## src/rtl/id_ex_stage.sv

```systemverilog
// ID/EX pipeline register with load-use hazard detection.
// A load in EX whose rd feeds the ID instruction causes one bubble into EX while IF/ID is frozen.
module id_ex_stage #(
    parameter int XLEN = 64,
    parameter int REGW = 5
) (
    input  logic            clk,
    input  logic            rst_n,
    input  logic            id_valid,
    input  logic [6:0]      id_opcode,
    input  logic [REGW-1:0] id_rs1,
    input  logic [REGW-1:0] id_rs2,
    input  logic [REGW-1:0] id_rd,
    input  logic [2:0]      id_funct3,
    input  logic [6:0]      id_funct7,
    input  logic            id_ALU_src,
    input  logic            id_Mem_to_Reg,
    input  logic            id_Reg_Write,
    input  logic            id_Mem_Read,
    input  logic            id_Mem_Write,
    input  logic            id_Branch_en,
    input  logic [XLEN-1:0] id_ValA,
    input  logic [XLEN-1:0] id_ValB,
    input  logic [XLEN-1:0] id_imm,
    input  logic [XLEN-1:0] id_pc,
    input  logic            flush,
    input  logic            ex_hold,
    output logic            stall_id,
    output logic            ex_valid,
    output logic            ex_ALU_src,
    output logic            ex_Mem_to_Reg,
    output logic            ex_Reg_Write,
    output logic            ex_Mem_Read,
    output logic            ex_Mem_Write,
    output logic            ex_Branch_en,
    output logic [XLEN-1:0] ex_ValA,
    output logic [XLEN-1:0] ex_ValB,
    output logic [XLEN-1:0] ex_imm,
    output logic [XLEN-1:0] ex_pc,
    output logic [REGW-1:0] ex_rs1,
    output logic [REGW-1:0] ex_rs2,
    output logic [REGW-1:0] ex_rd,
    output logic [2:0]      ex_funct3,
    output logic [6:0]      ex_funct7
);

    typedef struct packed {
        logic            valid;
        logic            alu_src;
        logic            mem_to_reg;
        logic            reg_write;
        logic            mem_read;
        logic            mem_write;
        logic            branch_en;
        logic [XLEN-1:0] val_a;
        logic [XLEN-1:0] val_b;
        logic [XLEN-1:0] imm;
        logic [XLEN-1:0] pc;
        logic [REGW-1:0] rs1;
        logic [REGW-1:0] rs2;
        logic [REGW-1:0] rd;
        logic [2:0]      funct3;
        logic [6:0]      funct7;
    } ex_fields_t;

    ex_fields_t ex_q;
    ex_fields_t id_fields;
    logic       uses_rs1;
    logic       uses_rs2;
    logic       hazard;

    // R-type, stores and branches read both sources; OP-IMM, loads and JALR read only rs1.
    always_comb begin
        uses_rs1 = 1'b0;
        uses_rs2 = 1'b0;
        case (id_opcode)
            7'b0110011, 7'b0100011, 7'b1100011: begin
                uses_rs1 = 1'b1;
                uses_rs2 = 1'b1;
            end
            7'b0010011, 7'b0000011, 7'b1100111: uses_rs1 = 1'b1;
            default: ;
        endcase
    end

    assign hazard = id_valid & ex_q.valid & ex_q.mem_read & (ex_q.rd != '0) &
                    ((uses_rs1 & (ex_q.rd == id_rs1)) | (uses_rs2 & (ex_q.rd == id_rs2)));

    assign stall_id = hazard | ex_hold;

    always_comb begin
        id_fields            = '0;
        id_fields.valid      = id_valid;
        id_fields.alu_src    = id_ALU_src;
        id_fields.mem_to_reg = id_Mem_to_Reg;
        id_fields.reg_write  = id_Reg_Write;
        id_fields.mem_read   = id_Mem_Read;
        id_fields.mem_write  = id_Mem_Write;
        id_fields.branch_en  = id_Branch_en;
        id_fields.val_a      = id_ValA;
        id_fields.val_b      = id_ValB;
        id_fields.imm        = id_imm;
        id_fields.pc         = id_pc;
        id_fields.rs1        = id_rs1;
        id_fields.rs2        = id_rs2;
        id_fields.rd         = id_rd;
        id_fields.funct3     = id_funct3;
        id_fields.funct7     = id_funct7;
    end

    // Flush beats hold, hold beats the hazard bubble; an empty ID slot also becomes a bubble.
    always_ff @(posedge clk) begin
        if (!rst_n || flush) begin
            ex_q <= '0;
        end else if (!ex_hold) begin
            if (hazard || !id_valid) begin
                ex_q <= '0;
            end else begin
                ex_q <= id_fields;
            end
        end
    end

    assign ex_valid      = ex_q.valid;
    assign ex_ALU_src    = ex_q.alu_src;
    assign ex_Mem_to_Reg = ex_q.mem_to_reg;
    assign ex_Reg_Write  = ex_q.reg_write;
    assign ex_Mem_Read   = ex_q.mem_read;
    assign ex_Mem_Write  = ex_q.mem_write;
    assign ex_Branch_en  = ex_q.branch_en;
    assign ex_ValA       = ex_q.val_a;
    assign ex_ValB       = ex_q.val_b;
    assign ex_imm        = ex_q.imm;
    assign ex_pc         = ex_q.pc;
    assign ex_rs1        = ex_q.rs1;
    assign ex_rs2        = ex_q.rs2;
    assign ex_rd         = ex_q.rd;
    assign ex_funct3     = ex_q.funct3;
    assign ex_funct7     = ex_q.funct7;

endmodule

```

## config.mk

```make
export PLATFORM = asap7
export DESIGN_NAME = id_ex_stage
export DESIGN_NICKNAME = d
export VERILOG_FILES = /design/src/rtl/id_ex_stage.sv
export SDC_FILE = /design/constraint.sdc
export NUM_CORES = 1
export LEC_CHECK = 0
export BUFFER_PORTS_ARGS = -buffer_cell BUFx2_ASAP7_75t_R
export CAP_MARGIN = 20
export CORE_ASPECT_RATIO = 1.75
export CORE_MARGIN = 1
export CORE_UTILIZATION = 45
export CORNER = BC
export DETAILED_ROUTE_END_ITERATION = 6
export PLACE_DENSITY = 0.82
export SYNTH_ARGS = -nofsm -noshare
export SYNTH_HDL_FRONTEND = slang
export SYNTH_SLANG_ARGS = --single-unit
```

## constraint.sdc

```tcl
# times in ps, capacitances in fF
create_clock -name clk -period 690 [get_ports clk]
set_clock_uncertainty 5 [all_clocks]
set_input_delay 207 -clock clk [delete_from_list [all_inputs] [get_ports clk]]
set_output_delay 207 -clock clk [all_outputs]
set_load 1 [all_outputs]
```

==> results.sh, run 1 <==
export IMPL_outcome="finished with violations"
export IMPL_area_growth_syn_to_layout_pct=32.5
export IMPL_place_congestion=0.639
export IMPL_nNetsFinal=1807
export IMPL_clock_sinks=288
export IMPL_ff2ff_setup_slack_ps=369
export IMPL_clk_path_buf_depth=3
export IMPL_rows=86
export IMPL_fp_dieH_um=25.5
export IMPL_drive_above_1_share_pct=41.7
export IMPL_cts_tree="done"
export IMPL_cts_root_buffer="BUFx8"
export IMPL_finalInstanceArea_um2=188
export IMPL_path_clk_slew_ps=14
export IMPL_ff2ff_path_depth=6
export IMPL_tightestPinTransition_ps=347
export IMPL_cts_resized_gates=0
export IMPL_postRouteAntennaNets=0
export IMPL_leakage_nw=115
export IMPL_syn_nets=1289
export IMPL_drv_cap=0
export IMPL_critPathLaunchType="input pin"
export IMPL_slew_headroom_pct=-8.52
export IMPL_synthXorXnorAreaFrac_pct=1.13
export IMPL_setup_viol=0
export IMPL_post_synth_fa_ha_maj_area_fraction_pct=0
export IMPL_final_common_cell="BUFx2"
export IMPL_worstPathArrival_ps=339
export IMPL_finalHoldWorstSlack_ps=41.5
export IMPL_slew_violations=124
export IMPL_routed_wl_mm=4.16
export IMPL_hold_buffers=0
export IMPL_hold_start="ex_ValA[38]"
export IMPL_port_buffers=587
export IMPL_antenna_cells=0
export IMPL_cts_made_buffers=14
export IMPL_finalSetupTns_ps=0
export IMPL_yosysWarnings=1
export IMPL_peakVddDrop_v=0.00291
export IMPL_via_per_inst=7.23
export IMPL_syn_cell_area_um2=142
export IMPL_cp_max_fo=2
export IMPL_clk_latency_ps=64
export IMPL_final_cell_mix="588 x BUFx2, 295 x INVx1, 288 x AO32x1, 288 x DFFHQNx1, 12 x BUFx16f"
export IMPL_grt_remaining_overflow=0
export IMPL_period_needed_ps=551
export IMPL_yosysSeqAreaShare_pct=59.0
export IMPL_r2r_end="ex_imm[14]"
export IMPL_grt_pass1_wl_mm=6.04
export IMPL_crit_type="in -> out"
export IMPL_avgSynthCellArea_um2=0.144
export IMPL_n_fill_cell=1416
export IMPL_ff_latch_area_um2=84.0
export IMPL_dr_first_iter_drc_count=525
export IMPL_cts_htree_levels=1
export IMPL_synthTopCellsByArea="DFFHQNx1 59%, AO32x1 24%, INVx1 9.1%"
export IMPL_yosysUniqueCellTypes=18
export IMPL_yosys_area_share_simple_pct=0.830
export IMPL_core_um2=311
export IMPL_fmax_ghz=1.81
export IMPL_rsz0062_at_grt="false"
export IMPL_grt_usage_pct=12.0
export IMPL_violations="slew limit"
export IMPL_hold_class="reg -> reg"
export IMPL_synth_compound_area_share_pct=23.9
export IMPL_fin_crit_sh_pct=79.9
export IMPL_grt_pass1_vias=11100
export IMPL_cp_required_ps=478
export IMPL_multi_input_comb_area_um2=36.9
export IMPL_start_util_pct=45.8
export IMPL_post_cts_setup_buffers=0
export IMPL_syn_inst=990
export IMPL_die_width_um=15.4
export IMPL_io_pins=588
export IMPL_grt_start_max_net_pins=165
export IMPL_cp_end_kind="output pin"
export IMPL_reg2reg_from="ex_rd[1]"
export IMPL_synth_top_cell_area_share_pct=59.0
export IMPL_hold_path_cell_count=2
export IMPL_post_route_util_pct=60.6
export IMPL_post_route_drc_count=0
export IMPL_die_area_um2=394
export IMPL_synth_comb_area_leader="compound AO/OA/AOI/OAI gates"
export IMPL_postPlaceCellArea_um2=183
export IMPL_yosysTopAreaCell="DFFHQNx1"
export IMPL_finalHoldViolations=0
export IMPL_whs_endpoint="ex_ValA[38]"
export IMPL_ys_seq_elements=288
export IMPL_power_density_mw_per_mm2=6260
export IMPL_dp_hpwl_mm=3.17
export IMPL_dr_pass1_iters=6
export IMPL_wire_per_inst_um=2.46
export IMPL_via_count=12200
==> area by class of cell <==
| class | count | area share (%) |
|---|---|---|
| multi-input cells | 313 | 19.6 |
| inverters | 295 | 6.85 |
| clock inverters | 3 | 0.279 |
| flip-flops and latches | 288 | 44.6 |
| repair buffers | 596 | 23.3 |
| clock buffers | 20 | 2.82 |
| well taps | 172 | 2.66 |
==> power breakdown <==
part	internal, mW	switching (mW)	leakage, nW
clock network	0.218	0.211	5.48
registers	0.645	0.00394	47.4
logic	0.0535	0.0486	61.8
total	0.916	0.264	115
==> worst max-delay path by stage <==
stage,from,end,slack [ps],cells after the start
after floorplan,id_valid,stall_id,172,5
after global placement,id_valid,stall_id,139,7
after detailed placement,id_valid,stall_id,139,7
after CTS,id_valid,stall_id,139,7
after global routing,id_valid,stall_id,137,7
final,id_valid,stall_id,139,7
==> synth_stat cells <==
| library cell | n |
|---|---|
| DFFHQNx1 | 288 |
| INVx1 | 295 |
| AND5x1 | 2 |
| OR5x1 | 1 |
| OR4x1 | 1 |
| NAND2x1 | 3 |
| AOI21x1 | 1 |
| BUFx2 | 68 |
| AO32x1 | 288 |
| OR3x1 | 1 |
| AND4x1 | 2 |
| BUFx3 | 3 |
| OA21x2 | 1 |
| AND3x1 | 1 |
| BUFx6f | 23 |
| XOR2x2 | 10 |
| AND2x2 | 1 |
| OA31x2 | 1 |
==> worst max-delay path, stage by stage <==
cell and delay, ps:
BUFx2 12, INVx1 5, OR4x1 26, OR5x1 37, OR3x1 25, NAND2x1 10, BUFx2 16
==> cells by family after synthesis <==
kind of cell | Yosys count
buffers and inverters | 389
flip-flops | 288
AO/OA/AOI/OAI | 291
XOR/XNOR | 10
AND/OR/NAND/NOR | 12
==> metal layers <==
metal / global-route usage [%] / share of wire [%] / routed length [um]
M3: 22.0 / 43 / 1780
M4: 8.43 / 19 / 776
M7: 0.0144 / 0 / 0
M2: 21.4 / 27 / 1130
M6: 0.127 / 0.096 / 4
M5: 7.71 / 11 / 463
==> registers in the layout (all words and copies together), names as in the netlist, 3 cells and up <==
register   count
ex_ValA       64
ex_rs1         5
ex_rd          5
ex_funct7      7
ex_rs2         5
ex_funct3      3
ex_ValB       64
ex_pc         64
ex_imm        64
==> per-stage QoR <==
step	power, mW	std cells	setup WS, ps
finish	1.18	1687	139
global route	1.20	1687	137
CTS	1.18	1687	139
detailed placement	0.773	1664	139
global placement	0.771	1664	139
floorplan	0.722	990	172
Power figures use the tool's default switching activity.
==> inputs of run 2 (changes only) <==
--- a/config.mk
+++ b/config.mk
@@ -5,6 +5,7 @@
 export SDC_FILE = /design/constraint.sdc
 export NUM_CORES = 1
 export LEC_CHECK = 0
+export ABC_AREA = 1
 export BUFFER_PORTS_ARGS = -buffer_cell BUFx2_ASAP7_75t_R
 export CAP_MARGIN = 20
 export CORE_ASPECT_RATIO = 1.75
@@ -12,7 +13,7 @@
 export CORE_UTILIZATION = 45
 export CORNER = BC
 export DETAILED_ROUTE_END_ITERATION = 6
-export PLACE_DENSITY = 0.82
+export PLACE_DENSITY = 0.76
 export SYNTH_ARGS = -nofsm -noshare
 export SYNTH_HDL_FRONTEND = slang
 export SYNTH_SLANG_ARGS = --single-unit
==> constraint.sdc (replaced) <==
# times in ps, capacitances in fF
create_clock -name clk -period 512 [get_ports clk]
set_clock_uncertainty 5 [all_clocks]
set_input_delay 153.6 -clock clk [delete_from_list [all_inputs] [get_ports clk]]
set_output_delay 153.6 -clock clk [all_outputs]
set_load 1 [all_outputs]
==> results.sh, run 2 <==
export IMPL_ys_flop_type="DFFHQNx1"
export IMPL_yosysSeqAreaShare_pct=38.5
export IMPL_drv_cap=0
export IMPL_synth_top_cell_area_share_pct=38.5
export IMPL_avgSynthCellArea_um2=0.136
export IMPL_yosysUniqueCellTypes=17
export IMPL_clk_latency_ps=66
export IMPL_grt_remaining_overflow=0
export IMPL_grt_pass1_vias=14800
export IMPL_cp_common_cell="NAND2x1"
export IMPL_post_route_util_pct=55.6
export IMPL_cts_made_buffers=15
export IMPL_final_common_cell="BUFx2"
export IMPL_slew_violations=0
export IMPL_grt_pass1_wl_mm=8.23
export IMPL_outcome="complete, no violations"
export IMPL_path_clk_slew_ps=15
export IMPL_tightestPinTransition_ps=282
export IMPL_start_util_pct=45.6
export IMPL_path_cells="BUFx2 > INVx1 > NAND2x1 > NOR2x1 > NAND2x1 > NOR3x1 > OAI21x1 > NAND2x1 > BUFx2"
export IMPL_stdcell_count=2354
export IMPL_place_ws_ps=91.8
export IMPL_cts_root_buffer="BUFx8"
export IMPL_path_buf_inv=3
export IMPL_cts_tree="done"
export IMPL_finalHoldWorstSlack_ps=40.4
export IMPL_grt_usage_pct=11.1
export IMPL_fp_dieH_um=31.1
export IMPL_synthTopCellsByArea="DFFHQNx1 38%, NAND3x1 21%, AOI21x1 15%"
export IMPL_syn_nets=1908
export IMPL_cts_htree_levels=1
export IMPL_critPathTopFamily="simple AND/OR/NAND/NOR gates"
export IMPL_setup_viol=0
export IMPL_syn_cell_area_um2=218
export IMPL_post_cts_setup_buffers=0
export IMPL_leakage_nw=163
export IMPL_via_count=15600
export IMPL_die_width_um=18.7
export IMPL_syn_inst=1609
export IMPL_antenna_cells=0
export IMPL_critical_path_max_stage_delay_ps=18
export IMPL_dr_first_iter_drc_count=374
export IMPL_crit_type="in -> out"
export IMPL_worstPathArrival_ps=261
export IMPL_post_route_drc_count=0
export IMPL_postRouteAntennaNets=0
export IMPL_fin_ws_ps=92.3
export IMPL_port_buffers=587
export IMPL_place_congestion=0.589
export IMPL_synth_most_common_cell="NAND2x1"
export IMPL_post_place_cells=2329
export IMPL_period_needed_ps=420
export IMPL_dr_pass1_iters=4
export IMPL_synthTopCellsByCount="300 x NAND2x1, 291 x INVx1, 289 x NAND3x1, 288 x AOI21x1, 288 x DFFHQNx1"
export IMPL_critPathLaunchType="input pin"
export IMPL_slew_headroom_pct=11.9
export IMPL_hold_class="reg -> reg"
export IMPL_rows=107
export IMPL_finalHoldViolations=0
export IMPL_cp_required_ps=353
export IMPL_slowest_stage="OAI21x1"
export IMPL_fmax_ghz=2.38
export IMPL_die_area_um2=581
export IMPL_hold_buffers=0
export IMPL_routed_wl_mm=5.47
export IMPL_peakVddDrop_v=0.00685
export IMPL_grt_start_max_net_pins=96
export IMPL_rsz0062_at_grt="false"
export IMPL_area_growth_syn_to_layout_pct=21.8
export IMPL_io_pins=588
export IMPL_nNetsFinal=2432
export IMPL_yosysWarnings=1
export IMPL_drive_above_1_share_pct=31.5
export IMPL_yosysTopAreaCell="DFFHQNx1"
export IMPL_clock_sinks=288
export IMPL_finalSetupTns_ps=0
export IMPL_final_cell_mix="587 x BUFx2, 299 x NAND2x1, 291 x INVx1"
export IMPL_via_per_inst=6.61
export IMPL_fin_crit_sh_pct=82.0
export IMPL_wire_per_inst_um=2.32
export IMPL_cp_max_fo=2
export IMPL_ys_async_sr_fraction_pct=0
export IMPL_dp_hpwl_mm=4.30
export IMPL_core_um2=479
export IMPL_cts_resized_gates=0
export IMPL_ys_seq_elements=288
export IMPL_cp_end_kind="output pin"
export IMPL_clk_path_buf_depth=3
export IMPL_power_density_mw_per_mm2=6410
-- run 2: cell count changes in the layout (fill, tap and decap cells not counted), moves of 2 or more --
cell     before  now
NAND2x1       3  299
NAND3x1       0  289
AO32x1      288    0
AOI21x1       1  288
BUFx3         5   34
BUFx6f        4   13
NOR2x1        0    7
INVx1       295  291
BUFx4f        1    4
NOR3x1        0    3
AND4x1        2    0
AND5x1        2    0
INVx2         0    2
INVx8         0    2
-- run 2: routing by layer --
metal	vias to the layer above	wire length (um)	track usage (%)
M3	1087	2420	20.6
M2	8199	1850	23.4
M1	6040	-	-
M5	2	238	3.17
M7	-	0	0
M4	223	962	7.58
M6	0	0	0
-- run 2: tightest hold or removal path: stages, from the launching register on --
cell and delay (ps):
DFFHQNx1 35, INVx1 7, NAND2x1 8, AOI21x1 7
-- run 2: where the power goes --
part	internal (mW)	switching (mW)	total, mW
clock network	0.270	0.305	0.575
registers	0.868	0.00521	0.873
logic	0.107	0.152	0.258
-- run 2: area by class of cell --
class / count / area [um^2]
Fill cell: 2395 / 213
Multi-Input combinational cell: 900 / 109
Sequential cell: 288 / 84.0
Timing Repair Buffer: 635 / 48.1
Inverter: 293 / 12.8
Tap cell: 214 / 6.24
Clock buffer: 20 / 4.91
Clock inverter: 4 / 0.714
-- run 2: cell families (layout without fill, tap and decap cells) --
logic type	count (synthesis)	in the layout	synth area share, %
simple gates	601	601	33.8
buf+inv	421	952	11.5
compound gates	289	289	15.4
flops	288	288	38.5
xor+xnor	10	10	0.734
-- run 2: final timing paths --
| check | from | endpoint | slack [ps] | cells past startpoint |
|---|---|---|---|---|
| worst max-delay path | id_opcode[2] | stall_id | 92 | 9 |
| worst min-delay path | ex_ValB[27] | ex_ValB[27] | 40 | 3 |
| worst max register to register | ex_rd[1] | ex_ValA[17] | 169 | 8 |
| worst min register to register | ex_ValB[27] | ex_ValB[27] | 40 | 3 |
-- run 2: metrics by stage --
stage / cell area [um^2] / total power, mW
4_1_cts: 266 / 1.72
3_3_place_gp: 260 / 1.16
3_5_place_dp: 260 / 1.16
6_report: 266 / 1.71
5_1_grt: 266 / 1.75
2_1_floorplan: 218 / 1.06
